### src/rtl/pcd8544_spi_receiver_pkg.sv
// Shared constants for the PCD8544-compatible serial responder: geometry,
// command opcodes, display-mode encodings and decoder states.
package pcd8544_spi_receiver_pkg;

  localparam int LCD_COLS  = 84;
  localparam int LCD_BANKS = 6;

  // Command opcodes; each is matched under the mask noted beside it
  localparam logic [7:0] OP_FSET = 8'h20;  // mask F8: 0010_0PVH
  localparam logic [7:0] OP_DCTL = 8'h08;  // mask FA: 0000_1D0E
  localparam logic [7:0] OP_SETY = 8'h40;  // mask F8: 0100_0YYY
  localparam logic [7:0] OP_SETX = 8'h80;  // mask 80: 1XXX_XXXX (H=0)
  localparam logic [7:0] OP_TC   = 8'h04;  // mask FC: 0000_01TT (H=1)
  localparam logic [7:0] OP_BIAS = 8'h10;  // mask F8: 0001_0BBB (H=1)

  // disp_mode = {D,E}
  localparam logic [1:0] DM_BLANK   = 2'b00;
  localparam logic [1:0] DM_NORMAL  = 2'b10;
  localparam logic [1:0] DM_ALL_ON  = 2'b01;
  localparam logic [1:0] DM_INVERSE = 2'b11;

  typedef enum logic {
    ST_IDLE   = 1'b0,
    ST_DECODE = 1'b1
  } state_t;

endpackage

### src/rtl/pcd8544_spi_receiver_spi_rx_shifter.sv
// Serial front end: synchronizes the SPI pins into the system clock domain,
// detects sclk rising edges while selected and assembles MSB-first bytes.
module spi_rx_shifter #(
  parameter int SYNC_STAGES = 2
) (
  input  logic       clock,
  input  logic       Reset,
  input  logic       sclk,
  input  logic       mosi,
  input  logic       sce,
  input  logic       dc,
  input  logic       rst,
  output logic       rx_valid,
  output logic [7:0] rx_byte,
  output logic       rx_dc,
  output logic       rst_sync
);

  // Bit order inside each synchronizer word: {rst, dc, sce, mosi, sclk}.
  // sce resets high (deselected), everything else low.
  localparam logic [4:0] SYNC_RST = 5'b00100;

  logic [4:0] sync_chain [SYNC_STAGES];
  logic [4:0] pins_s;
  logic       sclk_d, sce_d;
  logic       sclk_rise, sce_rise;
  logic [6:0] sh;
  logic [2:0] bitcnt;

  assign pins_s    = sync_chain[SYNC_STAGES-1];
  assign rst_sync  = pins_s[4];
  assign sclk_rise = pins_s[0] & ~sclk_d & ~pins_s[2];
  assign sce_rise  = pins_s[2] & ~sce_d;

  // Multi-flop synchronizer chain for all five serial inputs
  always_ff @(posedge clock or negedge Reset) begin
    if (!Reset) begin
      for (int i = 0; i < SYNC_STAGES; i++) sync_chain[i] <= SYNC_RST;
    end else begin
      sync_chain[0] <= {rst, dc, sce, mosi, sclk};
      for (int i = 1; i < SYNC_STAGES; i++) sync_chain[i] <= sync_chain[i-1];
    end
  end

  // Delayed copies of sclk/sce for edge detection; tracked even in soft reset
  // so leaving soft reset with sclk high does not fake a rising edge
  always_ff @(posedge clock or negedge Reset) begin
    if (!Reset) begin
      sclk_d <= 1'b0;
      sce_d  <= 1'b1;
    end else begin
      sclk_d <= pins_s[0];
      sce_d  <= pins_s[2];
    end
  end

  // Shift register, bit counter and completed-byte register
  always_ff @(posedge clock or negedge Reset) begin
    if (!Reset) begin
      sh       <= '0;
      bitcnt   <= '0;
      rx_valid <= 1'b0;
      rx_byte  <= '0;
      rx_dc    <= 1'b0;
    end else if (!rst_sync) begin
      sh       <= '0;
      bitcnt   <= '0;
      rx_valid <= 1'b0;
      rx_byte  <= '0;
      rx_dc    <= 1'b0;
    end else begin
      rx_valid <= 1'b0;
      if (sce_rise) begin
        // Deselect drops any partial byte
        bitcnt <= '0;
      end else if (sclk_rise) begin
        sh     <= {sh[5:0], pins_s[1]};
        bitcnt <= bitcnt + 3'd1;
        if (bitcnt == 3'd7) begin
          rx_valid <= 1'b1;
          rx_byte  <= {sh, pins_s[1]};
          rx_dc    <= pins_s[3];
        end
      end
    end
  end

endmodule

### src/rtl/pcd8544_spi_receiver.sv
// PCD8544-compatible display-side responder: decodes completed SPI bytes into
// controller state and turns data bytes into frame-RAM writes.
module pcd8544_spi_receiver
  import pcd8544_spi_receiver_pkg::*;
#(
  parameter int COLS        = LCD_COLS,
  parameter int BANKS       = LCD_BANKS,
  parameter int SYNC_STAGES = 2
) (
  input  logic       clock,
  input  logic       Reset,
  input  logic       sclk,
  input  logic       mosi,
  input  logic       sce,
  input  logic       dc,
  input  logic       rst,
  output logic       wr_en,
  output logic [8:0] wr_addr,
  output logic [7:0] wr_data,
  output logic       rx_valid,
  output logic [7:0] rx_byte,
  output logic       rx_dc,
  output logic [6:0] cur_x,
  output logic [2:0] cur_y,
  output logic       h_ext,
  output logic       v_addr,
  output logic       pd,
  output logic [1:0] disp_mode,
  output logic [6:0] vop,
  output logic [2:0] bias,
  output logic [1:0] tc,
  output logic       cmd_err
);

  localparam logic [6:0] X_MAX = 7'(COLS - 1);
  localparam logic [2:0] Y_MAX = 3'(BANKS - 1);

  logic   rst_sync;
  state_t state, state_nx;
  logic [6:0] x_nx, vop_nx;
  logic [2:0] y_nx, bias_nx;
  logic [1:0] dm_nx, tc_nx;
  logic       h_nx, v_nx, pd_nx;

  spi_rx_shifter #(.SYNC_STAGES(SYNC_STAGES)) u_shifter (
    .clock    (clock),
    .Reset    (Reset),
    .sclk     (sclk),
    .mosi     (mosi),
    .sce      (sce),
    .dc       (dc),
    .rst      (rst),
    .rx_valid (rx_valid),
    .rx_byte  (rx_byte),
    .rx_dc    (rx_dc),
    .rst_sync (rst_sync)
  );

  assign wr_addr = 9'(cur_y) * 9'(COLS) + 9'(cur_x);
  assign wr_data = rx_byte;

  // Controller state; both resets restore the power-on values
  always_ff @(posedge clock or negedge Reset) begin
    if (!Reset) begin
      state <= ST_IDLE;
      cur_x <= '0;  cur_y <= '0;
      h_ext <= 1'b0; v_addr <= 1'b0; pd <= 1'b1;
      disp_mode <= DM_BLANK;
      vop <= '0; bias <= '0; tc <= '0;
    end else if (!rst_sync) begin
      state <= ST_IDLE;
      cur_x <= '0;  cur_y <= '0;
      h_ext <= 1'b0; v_addr <= 1'b0; pd <= 1'b1;
      disp_mode <= DM_BLANK;
      vop <= '0; bias <= '0; tc <= '0;
    end else begin
      state <= state_nx;
      cur_x <= x_nx;  cur_y <= y_nx;
      h_ext <= h_nx;  v_addr <= v_nx; pd <= pd_nx;
      disp_mode <= dm_nx;
      vop <= vop_nx; bias <= bias_nx; tc <= tc_nx;
    end
  end

  // Decode the held byte for one cycle after each rx_valid pulse
  always_comb begin
    state_nx = state;
    x_nx = cur_x;  y_nx = cur_y;
    h_nx = h_ext;  v_nx = v_addr; pd_nx = pd;
    dm_nx = disp_mode;
    vop_nx = vop; bias_nx = bias; tc_nx = tc;
    wr_en   = 1'b0;
    cmd_err = 1'b0;
    case (state)
      ST_IDLE: if (rx_valid) state_nx = ST_DECODE;
      ST_DECODE: begin
        state_nx = ST_IDLE;
        if (rx_dc) begin
          wr_en = 1'b1;
          if (!v_addr) begin
            if (cur_x == X_MAX) begin
              x_nx = '0;
              y_nx = (cur_y == Y_MAX) ? 3'd0 : cur_y + 3'd1;
            end else begin
              x_nx = cur_x + 7'd1;
            end
          end else begin
            if (cur_y == Y_MAX) begin
              y_nx = '0;
              x_nx = (cur_x == X_MAX) ? 7'd0 : cur_x + 7'd1;
            end else begin
              y_nx = cur_y + 3'd1;
            end
          end
        end else if ((rx_byte & 8'hF8) == OP_FSET) begin
          {pd_nx, v_nx, h_nx} = rx_byte[2:0];
        end else if (rx_byte == 8'h00) begin
          // NOP
        end else if (!h_ext) begin
          if ((rx_byte & 8'hFA) == OP_DCTL)      dm_nx = {rx_byte[2], rx_byte[0]};
          else if ((rx_byte & 8'hF8) == OP_SETY) begin
            if (rx_byte[2:0] <= Y_MAX) y_nx = rx_byte[2:0];
            else                       cmd_err = 1'b1;
          end else if ((rx_byte & 8'h80) == OP_SETX) begin
            if (rx_byte[6:0] <= X_MAX) x_nx = rx_byte[6:0];
            else                       cmd_err = 1'b1;
          end else cmd_err = 1'b1;
        end else begin
          if ((rx_byte & 8'hFC) == OP_TC)             tc_nx   = rx_byte[1:0];
          else if ((rx_byte & 8'hF8) == OP_BIAS)      bias_nx = rx_byte[2:0];
          else if ((rx_byte & 8'h80) == OP_SETX)      vop_nx  = rx_byte[6:0];
          else                                        cmd_err = 1'b1;
        end
      end
      default: state_nx = ST_IDLE;
    endcase
  end

endmodule

### config.mk
export PLATFORM = ihp-sg13g2
export DESIGN_NAME = pcd8544_spi_receiver
export DESIGN_NICKNAME = d
export VERILOG_FILES = /design/src/rtl/pcd8544_spi_receiver_pkg.sv /design/src/rtl/pcd8544_spi_receiver_spi_rx_shifter.sv /design/src/rtl/pcd8544_spi_receiver.sv
export SDC_FILE = /design/constraint.sdc
export NUM_CORES = 1
export LEC_CHECK = 0
export ABC_AREA = 1
export BUFFER_PORTS_ARGS = -buffer_cell sg13g2_buf_2
export CAP_MARGIN = 30
export CORE_MARGIN = 25
export CORE_UTILIZATION = 55
export DETAILED_ROUTE_END_ITERATION = 8
export PLACE_DENSITY = 0.85
export REMOVE_ABC_BUFFERS = 1
export SLEW_MARGIN = 20
export SYNTH_ARGS = -nofsm -noshare
export SYNTH_HDL_FRONTEND = slang
export SYNTH_SLANG_ARGS = --single-unit
### constraint.sdc
create_clock -name clock -period 1.4 [get_ports clock]
set_input_delay 0 -clock clock [delete_from_list [all_inputs] [get_ports clock]]
set_output_delay 0 -clock clock [all_outputs]
set_load 0.005 [all_outputs]
==> results of run 1 <==
[kinds of logic (layout without fill, tap and decap cells)]
family | after synthesis | in the layout | share of synthesized area
compound gates | 55 | 55 | 0.09079
xor+xnor | 8 | 8 | 0.02098
buf+inv | 56 | 165 | 0.07801
flops | 60 | 60 | 0.5310
simple gates | 189 | 189 | 0.2793
[what timing repair did]
action,in CTS,in global routing
pin swaps,1,6
hold buffers,6,0
endpoints found under the hold margin,8,0
setup endpoints to repair,2,5
setup buffers,2,13
gates resized for setup,4,14
gates cloned,0,0
[report_power, final]
group	switching (mW)	internal [mW]
combinational	0.0564	0.0310
sequential	0.00517	2.33
clock	0.465	0.867
[synth_stat cells]
cell type          n
sg13g2_inv_1      32
sg13g2_nor2_1     17
sg13g2_nand3_1    28
sg13g2_a21oi_1     9
sg13g2_nand3b_1    2
sg13g2_dfrbpq_1   60
sg13g2_buf_1      15
sg13g2_a21o_1      1
sg13g2_xor2_1      2
sg13g2_nor2b_2     1
sg13g2_o21ai_1    45
sg13g2_nor2b_1     7
sg13g2_nor3_1     11
sg13g2_nand2b_1    7
sg13g2_nor3_2      2
sg13g2_nor2_2      5
sg13g2_nand2_1   101
sg13g2_nand2_2     2
sg13g2_xnor2_1     6
sg13g2_nand4_1     4
sg13g2_buf_8       5
sg13g2_inv_2       3
sg13g2_and2_1      2
sg13g2_buf_2       1
[critical path: stages (launching register included)]
cell,delay (ns)
sg13g2_dfrbpq_2,0.23
sg13g2_xnor2_1,0.18
sg13g2_nand2_1,0.12
sg13g2_nand2_2,0.04
sg13g2_nand2_2,0.07
sg13g2_buf_1,0.08
sg13g2_o21ai_1,0.10
sg13g2_xnor2_1,0.11
sg13g2_buf_2,0.09
[routing by layer]
layer | routed length (µm) | GRT usage | up-vias
Metal5 | 0 | 0 | -
Metal2 | 6345 | 0.1893 | 1246
Metal3 | 4361 | 0.09886 | 71
Metal4 | 365 | 0.0004146 | 0
Metal1 | - | - | 1448
[final cells by class]
class	instances	area (µm²)	share of cell area
Sequential cell	60	2948	0.4374
Multi-Input combinational cell	252	2206	0.3273
Timing Repair Buffer	109	976.1	0.1448
Clock buffer	17	391.9	0.05814
Inverter	35	196.0	0.02907
Clock inverter	4	21.77	0.003230
[registers in the layout, summed over array words and instances (netlist names)]
register and count:
u_shifter.sce_d 1, pd 1, u_shifter.sync_chain 5, u_shifter.rx_dc 1, u_shifter.sh 7, vop 7, u_shifter.rx_valid 1, disp_mode 2
cur_x 7, tc 2, cur_y 3, u_shifter.rx_byte 8, h_ext 1, state 1, u_shifter.pins_s 5, v_addr 1
u_shifter.sclk_d 1, u_shifter.bitcnt 3, bias 3
[final timing paths]
| check | slack (ns) | end | cells after the start |
|---|---|---|---|
| worst max register to register | 0.15 | vop[5] | 7 |
| worst max-delay path | 0.06 | wr_addr[6] | 8 |
| min in group asynchronous | 0.24 | u_shifter.pins_s[2] | 2 |
| worst min-delay path | 0.14 | u_shifter.sync_chain[8] | 2 |
| worst min register to register | 0.19 | u_shifter.pins_s[3] | 0 |
| max in group asynchronous | 0.63 | pd | 4 |
[through the flow]
step,hold WS (ns),TNS [ns],worst slack (ns),area [µm²]
2_1_floorplan,0.03223,0,0.1721,5300
3_3_place_gp,0.09137,0,0.2448,6051
3_5_place_dp,0.09183,0,0.1908,6051
4_1_cts,0.1202,0,0.01652,6586
5_1_grt,0.1052,-0.3109,-0.1072,6741
6_report,0.1377,0,0.05878,6741
==> flow_summary.yaml, run 1 <==
critical_path:
  critPathLaunchType: "register"
  cp_data_arrival_time_ns: 1.34
  critPathCaptureType: "output pin"
  rr_startpoint: "u_shifter.rx_byte[5]"
  crit_start: "cur_y[0]"
  critical_path_peak_fanout: 7
  setup.worst_path.class: "register to output pin"
  worstPathRequired_ns: 1.40
logic_synthesis:
  synth_area_leaders: "sg13g2_dfrbpq_1, sg13g2_nand2_1, sg13g2_o21ai_1, sg13g2_nand3_1, sg13g2_inv_1"
  synthesis.area_per_instance_um2: 15.04
  synth.yosys.seq_area_share: 0.5310
  syn-cell-area_mm2: 0.005536
  post_synth_num_cell_types: 24
  syn-instance-count: 368
  yosysTopAreaCellShare: 0.5310
  ys_ff_latch: 60
  syn_warnings: 1
  yosys.area.top_type: "sg13g2_dfrbpq_1"
power_and_ir_drop:
  power.density_mw_per_mm2: 556.9
  worst_voltage_drop_across_the_vdd_grid_mv: 6.358
  power.total_mw: 3.754
  cellLeakagePower_nw: 236.2
placement:
  gp_congestion: 0.4824
  placement.io_buffers: 62
  place.detailed.hpwl_um: 8438
  post-place-cells: 435
global_route:
  maximum_number_of_pins_on_one_net_before_global_route_repair: 17
  globalRouteTotalUtil: 0.06939
  via_count_of_the_first_global_routing_pass: 2592
  grt_antenna_before_repair: 0
  grt_first_pass_wirelength_um: 17150
  globalRouteOverflowTotal: 0
min_path:
  hold_class: "input port to register"
  worst_hold_startpoint: "dc"
cts:
  htree_num_levels: 4
  max-clock-path-buffers: 2
  clockRootBuffer: "sg13g2_buf_4"
  worst_skew_pair.late_latency_ns: 0.33
  cts_buffers: 17
  worst_setup_hold_path_clk_slew_ns: 0.03
  tritoncts_clock_tree: "built"
  cts_num_sinks: 60
sta:
  report.final.setup_viol: 0
  clock_skew_ns: 0.009350
  finalWorstPathRequiredPeriod_ns: 1.341
  rsz0062_at_grt: "true"
  worstMarginPinSlew_ns: 0.2346
  final-hold-violation-count: 0
  timing.fmax_ghz: 0.7456
  maxSlewViolCount: 0
  slew_headroom: 0.9064
  timing.final.crit_share: 0.9580
  number_of_max_fanout_violations_in_the_final_report: 1
route:
  ant_nets: 0
  starting_drt_drc_count: 190
  drt_drc_violations_left: 0
  drt-wirelength-per-cell_um: 23.21
  first_pass_iters: 4
  routed_wirelength_um: 11070
  route.vias.total: 2765
  routed_via_density: 5.797
layout:
  proportion_of_layout_cells_with_a_drive_suffix_above_1: 0.2285
  layout.cells.most_common_list: "sg13g2_nand2_1, sg13g2_buf_2, sg13g2_dfrbpq_1"
  fillers: 476
  antenna-diode-count: 0
  area_growth_pct: 21.76
  finish.utilization: 0.6869
  net_count_reported_at_finish: 482
  post_layout_nonfiller_instances: 477
  layout.cells.most_common: "sg13g2_nand2_1"
die:
  well_tap_count: 0
  io_pins: 63
  chipWidth_um: 150.3
  rows: 26
  die_height_um: 150.3
  die_area_mm2: 0.02260
  core_area_mm2: 0.009812
  starting_density_of_the_core: 0.5642
run_status:
  outcome: "finished, violations left"
  failed_checks: "max-fanout violations"
flow_run:
  max_cap_viol_count: 0
No activity file was read; power rests on OpenSTA's default activity.
==> run 2: changes to the inputs <==
--- a/config.mk
+++ b/config.mk
@@ -5,13 +5,13 @@
 export SDC_FILE = /design/constraint.sdc
 export NUM_CORES = 1
 export LEC_CHECK = 0
-export ABC_AREA = 1
+export ABC_AREA = 0
 export BUFFER_PORTS_ARGS = -buffer_cell sg13g2_buf_2
 export CAP_MARGIN = 30
-export CORE_MARGIN = 25
+export CORE_MARGIN = 17
 export CORE_UTILIZATION = 55
 export DETAILED_ROUTE_END_ITERATION = 8
-export PLACE_DENSITY = 0.85
+export PLACE_DENSITY = 0.84
 export REMOVE_ABC_BUFFERS = 1
 export SLEW_MARGIN = 20
 export SYNTH_ARGS = -nofsm -noshare
==> flow_summary.yaml, run 2 <==
sta:
  rsz0062_at_grt: "true"
  slew_headroom: 0.8817
  clock_skew_ns: 0.006504
  report.final.setup_viol: 3
  maxSlewViolCount: 0
  final-hold-violation-count: 0
  fin_ws_ns: -0.1857
  timing.final.crit_share: 1.133
  worstMarginPinSlew_ns: 0.2966
  number_of_max_fanout_violations_in_the_final_report: 1
  finalWorstPathRequiredPeriod_ns: 1.586
  timing.fmax_ghz: 0.6307
logic_synthesis:
  ys_dominant_reg_cell: "sg13g2_dfrbpq_1"
  synthesis.area_per_instance_um2: 15.08
  post-synth-top-count-cell: "sg13g2_dfrbpq_1"
  post_synth_num_cell_types: 35
  netlist_top_cells_count: "sg13g2_dfrbpq_1, sg13g2_a21oi_1, sg13g2_nand2_1"
  yosys.area.top_type: "sg13g2_dfrbpq_1"
  syn-cell-area_mm2: 0.006245
  synth_area_leaders: "sg13g2_dfrbpq_1, sg13g2_a21oi_1, sg13g2_nand2_1, sg13g2_o21ai_1, sg13g2_nor2_1"
  ys_ff_latch: 60
  yosysTopAreaCellShare: 0.4707
  synth.yosys.seq_area_share: 0.4707
  syn-instance-count: 414
  syn_warnings: 1
die:
  die_area_mm2: 0.01976
  well_tap_count: 0
  starting_density_of_the_core: 0.5768
  io_pins: 63
  rows: 27
  chipWidth_um: 140.6
  die_height_um: 140.6
  core_area_mm2: 0.01083
critical_path:
  cpMaxStageDelayCell: "sg13g2_or4_1"
  setup.worst_path.class: "register to output pin"
  critical_path_peak_fanout: 7
  cp_num_cells: 8
  timing.critical_path.mode_cell: "sg13g2_xnor2_1"
  worstPathRequired_ns: 1.40
  crit_path_cell_trace: "xnor2_1 > nor2_2 > or4_1 > a221oi_1 > nand2_1 > o21ai_1 > xnor2_1 > buf_2"
  critPathCaptureType: "output pin"
  critPathMaxStageDelay_ns: 0.30
  rr_worst_depth: 9
  path_delay_family: "simple AND/OR/NAND/NOR gates"
  rr_startpoint: "cur_y[2]"
  crit_start: "cur_y[0]"
  cp_num_buf_inv: 1
  critPathLaunchType: "register"
  cp_data_arrival_time_ns: 1.59
  rrSetupSlack_ns: 0.12
  reg2reg_to: "cur_x[5]"
power_and_ir_drop:
  power.density_mw_per_mm2: 500.7
  worst_voltage_drop_across_the_vdd_grid_mv: 4.794
  cellLeakagePower_nw: 256.9
flow_run:
  max_cap_viol_count: 0
global_route:
  globalRouteOverflowTotal: 0
  via_count_of_the_first_global_routing_pass: 3162
  globalRouteTotalUtil: 0.08996
  grt_first_pass_wirelength_um: 20200
  grt_antenna_before_repair: 0
  maximum_number_of_pins_on_one_net_before_global_route_repair: 17
min_path:
  whs_endpoint: "u_shifter.sync_chain[6]"
  worst_hold_startpoint: "mosi"
  worstHoldPathCells: 2
  hold_class: "input port to register"
layout:
  layout.cell_area.non_filler_mm2: 0.007481
  area_growth_pct: 19.78
  registers.top_by_ff_count: "u_shifter.rx_byte"
  proportion_of_layout_cells_with_a_drive_suffix_above_1: 0.2247
  net_count_reported_at_finish: 539
  post_layout_nonfiller_instances: 534
  largest_register_ff_count: 8
  fillers: 513
  antenna-diode-count: 0
  layout.cells.most_common_list: "sg13g2_buf_2, sg13g2_buf_1, sg13g2_nand2_1"
  layout.cells.most_common: "sg13g2_buf_2"
cts:
  cts_num_sinks: 60
  htree_num_levels: 4
  clockRootBuffer: "sg13g2_buf_4"
  tritoncts_clock_tree: "built"
  cts_buffers: 17
  worst_setup_hold_path_clk_slew_ns: 0.03
  worst_skew_pair.late_latency_ns: 0.33
  max-clock-path-buffers: 2
route:
  drt_drc_violations_left: 0
  starting_drt_drc_count: 361
  route.vias.total: 3341
  detailroute.wirelength.metal3_um: 4787
  ant_nets: 0
  wl_metal4_um: 1030
  routed_wirelength_um: 12760
  routed_via_density: 6.257
  metal2Wirelength_um: 6938
  first_pass_iters: 4
  drt-wirelength-per-cell_um: 23.89
placement:
  post-place-cells: 487
  place_area_mm2: 0.006719
  dp_worst_setup_slack_ns: 0.05964
  gp_congestion: 0.5028
  place.detailed.hpwl_um: 9434
  placement.io_buffers: 62
run_status:
  failed_checks: "max-fanout violations, negative setup slack"
  outcome: "finished, violations left"
[run 2: cell types whose count changed after synthesis, sizes merged, moves of 5 or more]
cell | previous run | this run
inv | 35 | 17
nor4 | 0 | 6
buf | 21 | 42
nand2b | 7 | 18
o21ai | 45 | 37
a21oi | 9 | 56
and2 | 2 | 10
xnor2 | 6 | 11
nor2 | 22 | 39
nand3 | 28 | 10
nand2 | 103 | 57
[run 2: layout make-up]
cell class                      count  area, µm²  share of cell area
Multi-Input combinational cell    294       2765              0.3696
Timing Repair Buffer              142       1248              0.1669
Sequential cell                    60       2954              0.3949
Clock inverter                      4      21.77            0.002911
Clock buffer                       17      391.9             0.05239
Inverter                           17      99.79             0.01334
[run 2: kinds of logic (layout without fill, tap and decap cells)]
logic type | after synthesis | after routing | share of synthesized area
simple gates | 172 | 172 | 0.2345
compound gates | 104 | 104 | 0.1577
flops | 60 | 60 | 0.4707
buf+inv | 60 | 180 | 0.09355
xor+xnor | 15 | 15 | 0.03486
mux | 3 | 3 | 0.008716
[run 2: repair_timing]
item                                    in CTS  in global routing
hold buffers                                 6                  0
pin swaps                                    9                  9
resized for setup                           23                 10
endpoints found under the setup margin       4                 11
setup buffers                               16                  4
hold endpoints to repair                     9                  0
[run 2: through the flow]
| step | hold slack (ns) | power [mW] | utilization | TNS, ns |
|---|---|---|---|---|
| after floorplan | 0.03223 | 2.366 | - | 0 |
| after global placement | 0.09105 | 2.407 | 0.6206 | 0 |
| after detailed placement | 0.09106 | 2.409 | 0.6206 | 0 |
| after CTS | 0.1208 | 3.768 | 0.6851 | -0.2827 |
| after global routing | 0.1001 | 3.850 | 0.6910 | -0.7405 |
| final | 0.1333 | 3.746 | 0.6910 | -0.4430 |
[run 2: where the power goes]
group          internal [mW]  total, mW  switching (mW)
sequential              2.33       2.33         0.00623
clock                  0.867       1.35           0.480
combinational         0.0236     0.0655          0.0418
total                   3.22       3.75           0.528
[run 2: routing by layer]
metal / vias to the layer above / part of all wire / GRT usage
Metal1: 1672 / - / -
Metal2: 1490 / 0.54 / 0.2518
Metal3: 179 / 0.38 / 0.1191
Metal4: 0 / 0.081 / 0.005878
Metal5: - / 0 / 0
[run 2: worst max path at each step]
stage	to	slack [ns]
2_1_floorplan	u_shifter.rx_byte[0]	0.15
3_3_place_gp	wr_addr[6]	0.12
3_5_place_dp	wr_addr[6]	0.06
4_1_cts	wr_addr[6]	-0.14
5_1_grt	wr_addr[6]	-0.28
6_report	wr_addr[6]	-0.19
==> run 3: changes to the inputs <==
--- a/config.mk
+++ b/config.mk
@@ -11,7 +11,9 @@
 export CORE_MARGIN = 17
 export CORE_UTILIZATION = 55
 export DETAILED_ROUTE_END_ITERATION = 8
+export MAX_ROUTING_LAYER = Metal4
 export PLACE_DENSITY = 0.84
+export RECOVER_POWER = 50
 export REMOVE_ABC_BUFFERS = 1
 export SLEW_MARGIN = 20
 export SYNTH_ARGS = -nofsm -noshare
==> flow_summary.yaml, run 3 (synthesis gave the netlist of run 2 again) <==
critical_path:
  timing.critical_path.mode_cell: "sg13g2_xnor2_1"
  path_delay_family: "simple AND/OR/NAND/NOR gates"
  cp_data_arrival_time_ns: 1.57
  cpMaxStageDelayCell: "sg13g2_or4_1"
  setup.worst_path.class: "register to output pin"
  critical_path_peak_fanout: 7
  crit_path_cell_trace: "xnor2_1 > nor2_2 > or4_1 > a221oi_1 > nand2_1 > o21ai_1 > xnor2_1 > buf_2"
  critPathMaxStageDelay_ns: 0.30
  critPathCaptureType: "output pin"
  critPathLaunchType: "register"
  worstPathRequired_ns: 1.40
  cp_num_buf_inv: 1
cts:
  worst_setup_hold_path_clk_slew_ns: 0.03
  max-clock-path-buffers: 2
  htree_num_levels: 4
  tritoncts_clock_tree: "built"
  cts_buffers: 17
  worst_skew_pair.late_latency_ns: 0.33
  cts_num_sinks: 60
  clockRootBuffer: "sg13g2_buf_4"
route:
  first_pass_iters: 4
  routed_wirelength_um: 12730
  drt-wirelength-per-cell_um: 23.79
  route.vias.total: 3339
  routed_via_density: 6.241
  metal2Wirelength_um: 6992
  detailroute.wirelength.metal3_um: 4904
  drt_drc_violations_left: 0
  wl_metal4_um: 832
  starting_drt_drc_count: 274
  ant_nets: 0
placement:
  gp_congestion: 0.6231
  place.detailed.hpwl_um: 9434
  dp_worst_setup_slack_ns: 0.05964
  post-place-cells: 487
  placement.io_buffers: 62
sta:
  finalWorstPathRequiredPeriod_ns: 1.572
  number_of_max_fanout_violations_in_the_final_report: 1
  holdWs_ns: 0.1327
  maxSlewViolCount: 0
  timing.fmax_ghz: 0.6361
  fin_ws_ns: -0.1721
  timing.final.crit_share: 1.123
  slew_headroom: 0.8816
  report.final.setup_viol: 3
  final-hold-violation-count: 0
  worstMarginPinSlew_ns: 0.2968
  clock_skew_ns: 0.005911
  rsz0062_at_grt: "true"
layout:
  layout.cells.most_common: "sg13g2_buf_1"
  layout.cells.most_common_list: "sg13g2_buf_1, sg13g2_nand2_1, sg13g2_a21oi_1, sg13g2_dfrbpq_1, sg13g2_buf_2"
  post_layout_nonfiller_instances: 535
  multiInputGateArea_mm2: 0.002762
  area_growth_pct: 19.26
  antenna-diode-count: 0
  proportion_of_layout_cells_with_a_drive_suffix_above_1: 0.1701
  fillers: 520
  largest_register_ff_count: 8
  net_count_reported_at_finish: 540
  registers.top_by_ff_count: "u_shifter.rx_byte"
  finish.utilization: 0.6880
  layout.area.seq_mm2: 0.002952
run_status:
  outcome: "finished, violations left"
  failed_checks: "max-fanout violations, negative setup slack"
global_route:
  globalRouteTotalUtil: 0.1248
  maximum_number_of_pins_on_one_net_before_global_route_repair: 17
  grt_antenna_before_repair: 0
  grt_first_pass_wirelength_um: 20170
  globalRouteOverflowTotal: 0
  via_count_of_the_first_global_routing_pass: 3177
die:
  rows: 27
  chipWidth_um: 140.6
  die_height_um: 140.6
  die_area_mm2: 0.01976
  io_pins: 63
  starting_density_of_the_core: 0.5768
  well_tap_count: 0
  core_area_mm2: 0.01083
power_and_ir_drop:
  power.density_mw_per_mm2: 502.2
  worst_voltage_drop_across_the_vdd_grid_mv: 4.450
  power.total_mw: 3.741
  cellLeakagePower_nw: 257.1
min_path:
  hold_class: "input port to register"
flow_run:
  max_cap_viol_count: 0
[run 3: worst paths after layout]
path | from | endpoint | slack (ns) | depth (start not counted)
worst max-delay path | cur_y[0] | wr_addr[6] | -0.17 | 8
worst min-delay path | mosi | u_shifter.sync_chain[6] | 0.13 | 2
worst max register to register | u_shifter.pins_s[2] | u_shifter.rx_byte[1] | 0.11 | 7
worst min register to register | u_shifter.sync_chain[9] | u_shifter.pins_s[4] | 0.19 | 0
max in group asynchronous | Reset | cur_x[5] | 0.48 | 4
min in group asynchronous | Reset | u_shifter.pins_s[1] | 0.32 | 2
[run 3: per-stage QoR]
step | area, µm² | setup TNS [ns]
after detailed placement | 6719 | 0
after floorplan | 5757 | 0
final | 7448 | -0.4169
after global placement | 6719 | 0
after global routing | 7448 | -0.7544
after CTS | 7417 | -0.2827
[run 3: routing by layer]
| layer | GRT usage | up-vias | part of all wire |
|---|---|---|---|
| Metal2 | 0.2535 | 1501 | 0.55 |
| Metal4 | 0.002822 | 0 | 0.065 |
| Metal3 | 0.1196 | 166 | 0.39 |
| Metal5 | - | - | 0 |
| Metal1 | - | 1672 | - |
[run 3: what timing repair did]
| item | 4_1_cts | 5_1_grt |
|---|---|---|
| hold buffers | 6 | 0 |
| pin swaps | 9 | 9 |
| setup endpoints to repair | 4 | 11 |
| setup buffers | 16 | 5 |
| endpoints found under the hold margin | 9 | 0 |
| resized for setup | 23 | 12 |
[run 3: where the power goes]
part / internal [mW] / switching [mW]
registers: 2.33 / 0.00605
logic: 0.0225 / 0.0417
clock network: 0.867 / 0.477
total: 3.22 / 0.525
[run 3: area by class of cell]
class / count / area share
Sequential cell: 60 / 0.3963
Multi-Input combinational cell: 294 / 0.3708
Timing Repair Buffer: 143 / 0.1639
Clock buffer: 17 / 0.05262
Inverter: 17 / 0.01340
Clock inverter: 4 / 0.002923
